===== src/rtl/spin_ctrl.sv =====
// spin_ctrl: LED ring spinner that lands on an LFSR-sampled target; SPIN_TRAIL_EN adds a comet tail
module spin_ctrl #(
  parameter int LED_W = 4,
  parameter int BASE_DIV = 2500000,
  parameter int DELAY_INC = 500000,
  parameter int MIN_LAPS = 2,
  parameter int DIV_W = 32
) (
  input  logic                  clk_i,
  input  logic                  rst_i,
  input  logic                  start_i,
  input  logic [LED_W-1:0]      rnd_i,
  output logic                  rng_en_o,
  output logic [(1<<LED_W)-1:0] led_o,
  output logic                  busy_o,
  output logic                  done_o
);
  localparam int N = 1 << LED_W;
  localparam int LAP_W = $clog2(MIN_LAPS + 1);
  typedef enum logic [1:0] {IDLE, SPIN, SLOW, DONE} state_t;
  state_t state, state_nxt;
  logic [LED_W-1:0] pos, pos_nxt, target, target_nxt, pos_inc;
  logic [DIV_W-1:0] presc, presc_nxt, delay, delay_nxt, delay_sat;
  logic [DIV_W:0] delay_sum;
  logic [LAP_W-1:0] laps, laps_nxt;
  logic moving, step;
  assign moving = state == SPIN || state == SLOW;
  assign step = moving && presc == delay - DIV_W'(1);
  assign pos_inc = pos + LED_W'(1);
  assign delay_sum = {1'b0, delay} + (DIV_W+1)'(DELAY_INC);
  assign delay_sat = delay_sum[DIV_W] ? '1 : delay_sum[DIV_W-1:0];
  always_comb begin
    state_nxt = state;
    pos_nxt = pos;
    target_nxt = target;
    presc_nxt = moving ? (step ? '0 : presc + DIV_W'(1)) : presc;
    delay_nxt = delay;
    laps_nxt = laps;
    if (step) pos_nxt = pos_inc;
    if (state == IDLE && start_i) begin
      state_nxt = SPIN;
      target_nxt = rnd_i;
      laps_nxt = '0;
      presc_nxt = '0;
      delay_nxt = DIV_W'(BASE_DIV);
    end
    if (state == SPIN && step && pos_inc == '0) begin
      laps_nxt = laps + LAP_W'(1);
      if (laps + LAP_W'(1) == LAP_W'(MIN_LAPS)) begin
        state_nxt = SLOW;
        delay_nxt = DIV_W'(BASE_DIV) + DIV_W'(DELAY_INC);
      end
    end
    if (state == SLOW && step) begin
      delay_nxt = delay_sat;
      state_nxt = pos_inc == target ? DONE : SLOW;
    end
    if (state == DONE) state_nxt = IDLE;
  end
  always_ff @(posedge clk_i) begin
    if (rst_i) begin
      state <= IDLE;
      pos <= '0;
      target <= '0;
      presc <= '0;
      delay <= DIV_W'(BASE_DIV);
      laps <= '0;
    end else begin
      state <= state_nxt;
      pos <= pos_nxt;
      target <= target_nxt;
      presc <= presc_nxt;
      delay <= delay_nxt;
      laps <= laps_nxt;
    end
  end
  assign rng_en_o = state == IDLE;
  assign busy_o = moving;
  assign done_o = state == DONE;
`ifdef SPIN_TRAIL_EN
  assign led_o = (N'(1) << pos) | (moving ? N'(1) << (pos - LED_W'(1)) : '0);
`else
  assign led_o = N'(1) << pos;
`endif
endmodule

===== config.mk =====
export PLATFORM = ihp-sg13g2
export DESIGN_NAME = spin_ctrl
export DESIGN_NICKNAME = d
export VERILOG_FILES = /design/src/rtl/spin_ctrl.sv
export SDC_FILE = /design/constraint.sdc
export NUM_CORES = 1
export LEC_CHECK = 0
export CAP_MARGIN = 40
export CORE_MARGIN = 20
export CORE_UTILIZATION = 55
export CTS_CLUSTER_SIZE = 5
export DETAILED_ROUTE_END_ITERATION = 8
export DONT_BUFFER_PORTS = 1
export HOLD_SLACK_MARGIN = 0.03
export MAX_ROUTING_LAYER = Metal4
export PLACE_DENSITY = 0.71
export SLEW_MARGIN = 40
export SYNTH_ARGS = -nofsm -noshare
export SYNTH_HDL_FRONTEND = slang
export SYNTH_SLANG_ARGS = --single-unit
export TNS_END_PERCENT = 100

===== constraint.sdc =====
create_clock -name clk_i -period 2.5 [get_ports clk_i]
set_clock_uncertainty 0.15 [all_clocks]
set_input_delay 0.5 -clock clk_i [delete_from_list [all_inputs] [get_ports clk_i]]
set_output_delay 0.5 -clock clk_i [all_outputs]
set_load 0.05 [all_outputs]

==> results of run 1 <==
[per-stage QoR]
step	utilization	total power [mW]
global route	0.6411	2.614
floorplan	-	1.702
finish	0.6411	2.537
detailed placement	0.6127	1.721
global placement	0.6127	1.720
CTS	0.6372	2.554
[synth_stat cells, drive strengths merged]
| master | instances | area share |
|---|---|---|
| mux2 | 15 | 0.027 |
| dfrbpq | 76 | 0.37 |
| nand4 | 20 | 0.022 |
| nor2 | 77 | 0.057 |
| and3 | 13 | 0.017 |
| nor4 | 18 | 0.023 |
| nor2b | 8 | 0.0073 |
| and2 | 28 | 0.025 |
| nand3 | 34 | 0.031 |
| a22oi | 15 | 0.016 |
| a221oi | 14 | 0.020 |
| nand3b | 6 | 0.0076 |
| inv | 39 | 0.021 |
| or2 | 2 | 0.0018 |
| nand2 | 56 | 0.041 |
| and4 | 8 | 0.012 |
| tiehi | 1 | 0.00073 |
| nand2b | 15 | 0.014 |
| or4 | 2 | 0.0029 |
| buf | 60 | 0.066 |
| a21oi | 32 | 0.029 |
| or3 | 9 | 0.011 |
| xnor2 | 41 | 0.060 |
| nor3 | 36 | 0.033 |
| xor2 | 27 | 0.039 |
| o21ai | 31 | 0.028 |
| a21o | 11 | 0.014 |
[logic make-up after synthesis]
group	Yosys count
other	1
DFF	76
and+or+nand+nor	332
buffers and inverters	99
muxes	15
AOI/OAI and AO/OA	103
xor gates and xnor gates	68
[sequential cells by signal (all words and copies together) (netlist names)]
signal and flops:
presc 32, delay 32, pos 4, laps 2
state 2, target 4
[worst max-delay path, delay by kind of cell, from the launching register on]
family / cells / cell delay [ps]
and+or+nand+nor: 5 / 990
AOI/OAI and AO/OA: 3 / 460
buffers and inverters: 2 / 280
DFF: 1 / 220
muxes: 1 / 180
[power by group]
part | internal [mW] | total (mW) | switching (mW)
Combinational | 0.0244 | 0.0698 | 0.0454
Clock | 0.487 | 0.832 | 0.344
Sequential | 1.63 | 1.64 | 0.00404
[final cells by class]
| type | count | area, µm² | area share |
|---|---|---|---|
| Multi-Input combinational cell | 518 | 5412 | 0.4888 |
| Sequential cell | 76 | 3727 | 0.3366 |
| Timing Repair Buffer | 80 | 754.8 | 0.06816 |
| Tie cell | 76 | 551.6 | 0.04981 |
| Clock buffer | 17 | 391.9 | 0.03539 |
| Inverter | 39 | 214.1 | 0.01933 |
| Clock inverter | 4 | 21.77 | 0.001966 |
[timing repair]
item | CTS | global route
endpoints found under the setup margin | 3 | 39
pin swaps | 1 | 5
setup buffers | 1 | 4
resized for setup | 1 | 10
[worst min-delay path by stage]
| stage | startpoint | end | slack [ps] | cells past startpoint |
|---|---|---|---|---|
| 2_1_floorplan | target[2] | target[2] | 140 | 2 |
| 3_3_place_gp | target[2] | target[2] | 140 | 2 |
| 3_5_place_dp | target[3] | target[3] | 150 | 2 |
| 4_1_cts | rst_i | target[3] | 50 | 1 |
| 5_1_grt | rst_i | target[2] | 40 | 1 |
| 6_report | rst_i | target[2] | 70 | 1 |
[metal layers]
metal / vias up / part of all wire
Metal5: - / 0
Metal4: 0 / 0.051
Metal3: 153 / 0.45
Metal2: 2239 / 0.50
Metal1: 2581 / -
==> results by stage, run 1 <==
Outcome:
- The run finished, with violations left.
- The final reports fail on max-fanout violations.

Power:
- The largest vdd supply drop is 8456 µV.
- For this design the static power due to leakage is 428.4 nW.
- Power spread over the standard cell area amounts to 229.2 nW/µm².

Clocking:
- The buffer cell driving the clock tree root is sg13g2_buf_4.
- TritonCTS built the clock tree.
- The worst-case clock buffer depth is 2.
- The clock network latency to the later pin of the worst-skew pair is 340 ps.
- The clock-pin slew of the registers on the worst-case setup and hold paths is 30 ps.
- The total number of clock tree sinks is 76.
- The total CTS buffers is 17.
- The count of hold-fix buffers inserted at cts is 0.
- The H-tree generated during clock tree synthesis spans 4 levels.

Setup path:
- The type of element launching the critical path is a flop.
- In this run the worst setup path terminates at delay[28].
- STA classifies the critical path endpoint as a flop.
- The critical path startpoint is delay[1].
- The cell that appears most often on the critical path is sg13g2_a221oi_1.
- The worst setup path category is flop to flop.
- The slowest stage of the critical path belongs to the cell sg13g2_and4_2.
- Data on the critical path is required at its endpoint by 2540 ps.
- The maximum cell stage delay along the critical path is 290 ps.
- Walking the worst path, the cells encountered are nor4_2 -> buf_2 -> and3_2 -> nand3_1 -> mux2_1 -> a221oi_1 -> and4_2 -> and2_2 -> buf_4 -> o21ai_1 -> a221oi_1.
- The endpoint identified for the worst register-to-register timing path is delay[28].
- The largest fanout on the critical path is 7.
- At the worst endpoint, the arrival time is 2450 ps.
- Counting cells, the worst reg-to-reg path comes to 11.
- The startpoint of the most critical register-to-register path is delay[1].
- The register-to-register path setup slack is 90 ps.

Routing:
- After detailed routing, the number of vias per cell comes to 6.140.
- After detailed routing, the wire length on Metal2 is 9475 µm.
- Before antenna repair, the detailed router went through 4 iterations.
- In this run the remaining antenna-violating nets after routing total 0.
- The routed length on Metal3 is 8474 µm.
- For this run, design rule violations remaining after detail routing come to 0.
- The detailed router's first-iteration violation count is 343.
- The count of vias placed by the detailed router is 4973.
- After detailed routing, the total wire length is 18920 µm.
- The routed length per placed instance is 23.36 µm.
- After detailed routing, the Metal4 layer carries 973 µm of wire.

Global routing:
- In the global route stage, Metal3 resource usage came out at 0.1364.
- The total global routing overflow is 0.
- The via count of the first global-routing pass is 4946.
- The first global-routing pass estimated 30330 µm of wire.
- Across every metal layer, demand over resource in global routing totals 0.1180.
- For this run, global-route usage on Metal2 was measured as 0.2078.
- For this run, global-route usage on Metal4 was measured as 0.004276.
- The largest net degree at the start of global routing is 33.
- The initial antenna violation count was 0.
- The global routing stage identified its most utilized layer as Metal2.

STA:
- The minimum clock period after layout is 2415 ps.
- The minimum setup slack in the final design is 85.19 ps.
- The slew of the pin with the lowest slew margin is 474.4 ps.
- In the final timing run, aggregate negative setup slack is 0 ps.
- The count of final hold-check violations is 0.
- Dividing the final minimum period by the clock period gives 0.9659.
- The max-fanout violation count is 1.
- The peak clock frequency supported by timing is 414.1 MHz.
- The final hold slack is 66.42 ps.
- The number of slew-limit violations in the final report was 0.
- Setup violations remaining at the end of the flow were counted as 0.
- The worst pin sits at a relative slew slack of 0.8108.

Yosys:
- The fraction of synthesized area in multiplexers is 0.02724.
- After technology mapping, the gate count stands at 694.
- The area of the mapped netlist is 9992 µm².
- The mean instance size in the synthesized netlist is 14.40 µm².
- The simple-gate area share of the yosys netlist is 0.3053.
- For this run, the number of Yosys warnings is 1.
- The largest family of logic cells by synthesized area is simple AND/OR/NAND/NOR gates.
- The share of the Yosys chip area taken by registers is 0.3726.
- After synthesis the netlist holds a flip-flop and latch count of 76.
- The number of different library cells used by synthesis comes to 36.
- The synthesized-area fraction occupied by xor and xnor cells is 0.09879.
- The fraction of the mapped netlist area in compound gates was 0.1078.

Cells and area:
- In the layout the commonest cells are 76 x sg13g2_tiehi, 74 x sg13g2_dfrbpq_1, 73 x sg13g2_nor2_1, 60 x sg13g2_buf_1, 56 x sg13g2_nand2_1.
- Of the cells placed in the final design, the portion with a size suffix greater than 1 is 0.06667.
- 0 antenna diodes ended up in the layout.
- At the end of the flow, the number of nets in the layout was 815.
- The fill cell total of the finished layout is 935.
- The post-route non-filler standard cell count is 810.
- Leaving out fill and tap cells, the most frequent cell in the layout is sg13g2_tiehi.
- Relative to the synthesized area, the layout overhead comes to 10.82%.
- After routing the design area is 11070 µm².

Placed design:
- The post-placement setup slack is 4.375 ps.
- The number of placed instances, taps included is 784.
- The number of port buffers is 0.
- Once placement finished, the instance area stood at 10580 µm².
- The final RePlAce weighted congestion is 0.5640.
- Detailed placement ended at an HPWL of 14750 µm.

Die:
- The area of the die is 30550 µm².
- The well tap count is 0.
- The height of the die is 174.8 µm.
- In this run the horizontal extent of the chip is 174.8 µm.
- Row generation in the floorplan step produced 34 rows.
- The core area is 17270 µm².
- For this configuration, the core starts out at a cell density of 0.5785.
- The total I/O pin count is 26.

Flow run:
- The tool flagged a number of max-cap violations equal to 0.

Min path:
- The path class of the lowest-slack min-delay path is input pin to flop.
Note: power is estimated with default switching activity, not from simulation.
==> run 2: changes to the inputs <==
- CORE_ASPECT_RATIO: unset -> 1.75
==> run 2 against run 1 <==
The run still ends with max-fanout violations unresolved. Sequential share of layout area decreased by 0.77 points. Global-route usage grew 0.60 points. Sequential power hardly changed. Die area grew 1.4%. Routed wire length up 4.7%. Power grew 21%. Design area increased by 2.2%. Worst setup slack improved by 74 ps. Clock-buffer cell count unchanged. Non-clock buffer count did not move. Largest power group unchanged.
==> results by stage, run 2 (synthesized netlist as in run 1, its figures left out) <==
Flow run:
- The max-cap violation count is 0.

Placed design:
- The placed instances occupy a cell area of 10450 µm².
- The final RePlAce weighted congestion is 0.6209.
- Buffers placed on the I/O ports in this run total 0.
- The half-perimeter wire length after detailed placement is 15860 µm.

STA:
- The minimum clock period after layout is 2341 ps.
- The peak clock frequency supported by timing is 427.2 MHz.
- The max-fanout violation count is 1.
- Dividing the final minimum period by the clock period gives 0.9363.
- Setup repair after global routing left no endpoint under its margin.
- The slew of the pin with the lowest slew margin is 461.4 ps.
- Setup violations remaining at the end of the flow were counted as 0.
- The total negative slack is 0 ps.
- The number of slew-limit violations in the final report was 0.
- The count of final hold-check violations came to 0.
- The tightest slew margin relative to the limit is 0.8160.

Setup path:
- The signal on the critical path passes through nor4_2 -> buf_2 -> and3_2 -> nand3_1 -> mux2_1 -> a221oi_1 -> and4_2 -> and2_1 -> buf_2 -> buf_1 -> o21ai_1 -> a21oi_1.
- The cell that appears most often on the critical path is sg13g2_buf_2.
- The critical path in this run is classified as flop to flop.
- Among all stages on the critical path, the largest delay is contributed by sg13g2_and4_2.
- In this run the critical register-to-register path is launched from delay[1].
- Along the worst path, the maximum fanout reaches 7.
- The endpoint of the lowest-slack register-to-register path is delay[25].
- The cell type group with the largest total delay on the critical path is simple AND/OR/NAND/NOR gates.
- The worst register-to-register path has a depth of 12.
- The type of element launching the critical path is a flop.
- The number of buffer and inverter stages on the critical path is 3.
- The endpoint type of the worst setup path is a flop.
- For the worst setup path, the data arrival time is 2350 ps.
- At the worst endpoint, the required time is 2510 ps.
- The register-to-register path setup slack is 160 ps.
- The maximum cell stage delay along the critical path is 270 ps.

Die:
- The total I/O pin count is 26.
- The floorplan step set the die width to 141.9 µm.
- The die is 218.3 µm tall.
- The area of the die is 30980 µm².
- The well tap count is 0.
- The count of standard-cell rows is 46.
- For this configuration, the core starts out at a cell density of 0.5674.
- The core area is 17610 µm².

Clocking:
- The TritonCTS clock tree is built.
- Buffers inserted during clock tree synthesis total 17.
- The worst-case clock buffer depth is 2.
- The number of H-tree levels is 4.
- The clock network latency to the later pin of the worst-skew pair is 300 ps.
- The total number of clock tree sinks is 76.
- Clock-pin slew was measured on the worst setup and hold paths at 30 ps.
- The buffer cell driving the clock tree root is sg13g2_buf_8.

Min path:
- Counting instances, the worst hold path has a depth of 1.
- The worst min-delay path startpoint is rst_i.
- The tightest min-delay check is of the input pin to flop type.
- The end point of the most critical hold path is state[1].

Outcome:
- The final reports fail on max-fanout violations.
- The run finished, with violations left.

Cells and area:
- The net count reported at finish is 815.
- From synthesis to final layout, the design area changed by 13.29%.
- The largest registers in the layout are delay x32, presc x32.
- The antenna cell count is 0.
- After routing the design area is 11320 µm².
- In the layout the commonest cells are 76 x sg13g2_dfrbpq_1, 76 x sg13g2_tiehi, 73 x sg13g2_nor2_1, 67 x sg13g2_buf_1, 56 x sg13g2_nand2_1.
- Of the cells placed in the final design, the portion with a size suffix greater than 1 is 0.06049.

Global routing:
- The first global-routing pass estimated 31080 µm of wire.
- The total global routing overflow is 0.
- The via count of the first global-routing pass was 4817.
- The initial antenna violation count was 0.
- The largest net degree at the start of global routing is 33.
- The total routing usage reported by global routing is 0.1240.

Routing:
- The detail-routed via count per cell is 6.422.
- The remaining number of nets flagged by the antenna check after routing is 0.
- Detailed routing inserted a total of 5202 vias.
- After detailed routing, the total wire length is 19820 µm.
- The routed length per placed instance is 24.47 µm.
- After detailed routing, the number of remaining DRC violations is 0.
- The detailed router's first-iteration violation count is 371.
- The number of iterations in the first detailed-routing pass is 5.

Power:
- The analysis attributes to cell leakage a power of 445.6 nW.
- Dividing total power by cell area gives a power density of 270.8 nW/µm².
- The worst-case IR drop observed on VDD is 3395 µV.
==> run 2: cell types whose count changed in the layout (fill, tap and decap cells not counted), moves of 3 or more <==
cell           previous run  this run
sg13g2_buf_16             0        16
sg13g2_buf_2              8        11
sg13g2_buf_1             60        67
sg13g2_buf_8             24         2
sg13g2_buf_4              5         1
==> run 2: worst max path at each step <==
stage | start | end | slack [ps] | depth (start not counted)
detailed placement | delay[8] | presc[27] | 70 | 11
global route | delay[1] | delay[14] | 1 | 11
finish | delay[1] | delay[25] | 160 | 12
floorplan | state[0] | presc[29] | 10 | 11
CTS | delay[8] | presc[28] | 50 | 11
global placement | delay[21] | delay[10] | 90 | 11
==> run 2: area by class of cell <==
| type | count | area [µm²] |
|---|---|---|
| multi-input cells | 518 | 5436 |
| inverters | 39 | 214.1 |
| clock buffers | 17 | 749.3 |
| clock inverters | 4 | 21.77 |
| repair buffers | 80 | 624.2 |
| fillers | 922 | 6291 |
| flip-flops and latches | 76 | 3723 |
| tie cells | 76 | 551.6 |
==> run 2: layer usage <==
metal	global-route usage	vias to the layer above	share of wire	wire length, µm
Metal1	-	2591	-	-
Metal2	0.2623	2356	0.56	11200
Metal3	0.1018	255	0.33	6610
Metal4	0.01408	0	0.10	2013
Metal5	-	-	0	0
==> run 2: worst register-to-register path, stage delays in order, from the launching register on <==
cell and delay [ps]:
sg13g2_dfrbpq_1 220, sg13g2_nor4_2 200, sg13g2_buf_2 150, sg13g2_and3_2 200, sg13g2_nand3_1 140, sg13g2_mux2_1 170, sg13g2_a221oi_1 170, sg13g2_and4_2 270
sg13g2_and2_1 130, sg13g2_buf_2 130, sg13g2_buf_1 120, sg13g2_o21ai_1 60, sg13g2_a21oi_1 80
==> run 2: timing repair <==
| item | in CTS | in global routing |
|---|---|---|
| gates resized for setup | 0 | 13 |
| setup endpoints to repair | 0 | 69 |
| hold buffers | 0 | 0 |
| setup buffers | 0 | 6 |
==> run 2: stage by stage <==
stage | total power, mW | hold WS [ps] | util | cells | setup WS, ps
2_1_floorplan | 1.702 | 137.3 | - | 769 | 10.01
3_3_place_gp | 1.708 | 149.0 | 0.5931 | 783 | 91.47
3_5_place_dp | 1.709 | 149.2 | 0.5931 | 783 | 72.29
4_1_cts | 3.085 | 103.7 | 0.6369 | 804 | 51.43
5_1_grt | 3.140 | 94.78 | 0.6428 | 810 | 1.362
6_report | 3.066 | 107.3 | 0.6428 | 810 | 159.1
==> run 2: where the power goes <==
part	internal, mW	total (mW)	switching [mW]
combinational	0.0135	0.0575	0.0439
clock	0.961	1.37	0.407
sequential	1.63	1.64	0.00449
total	2.61	3.07	0.456
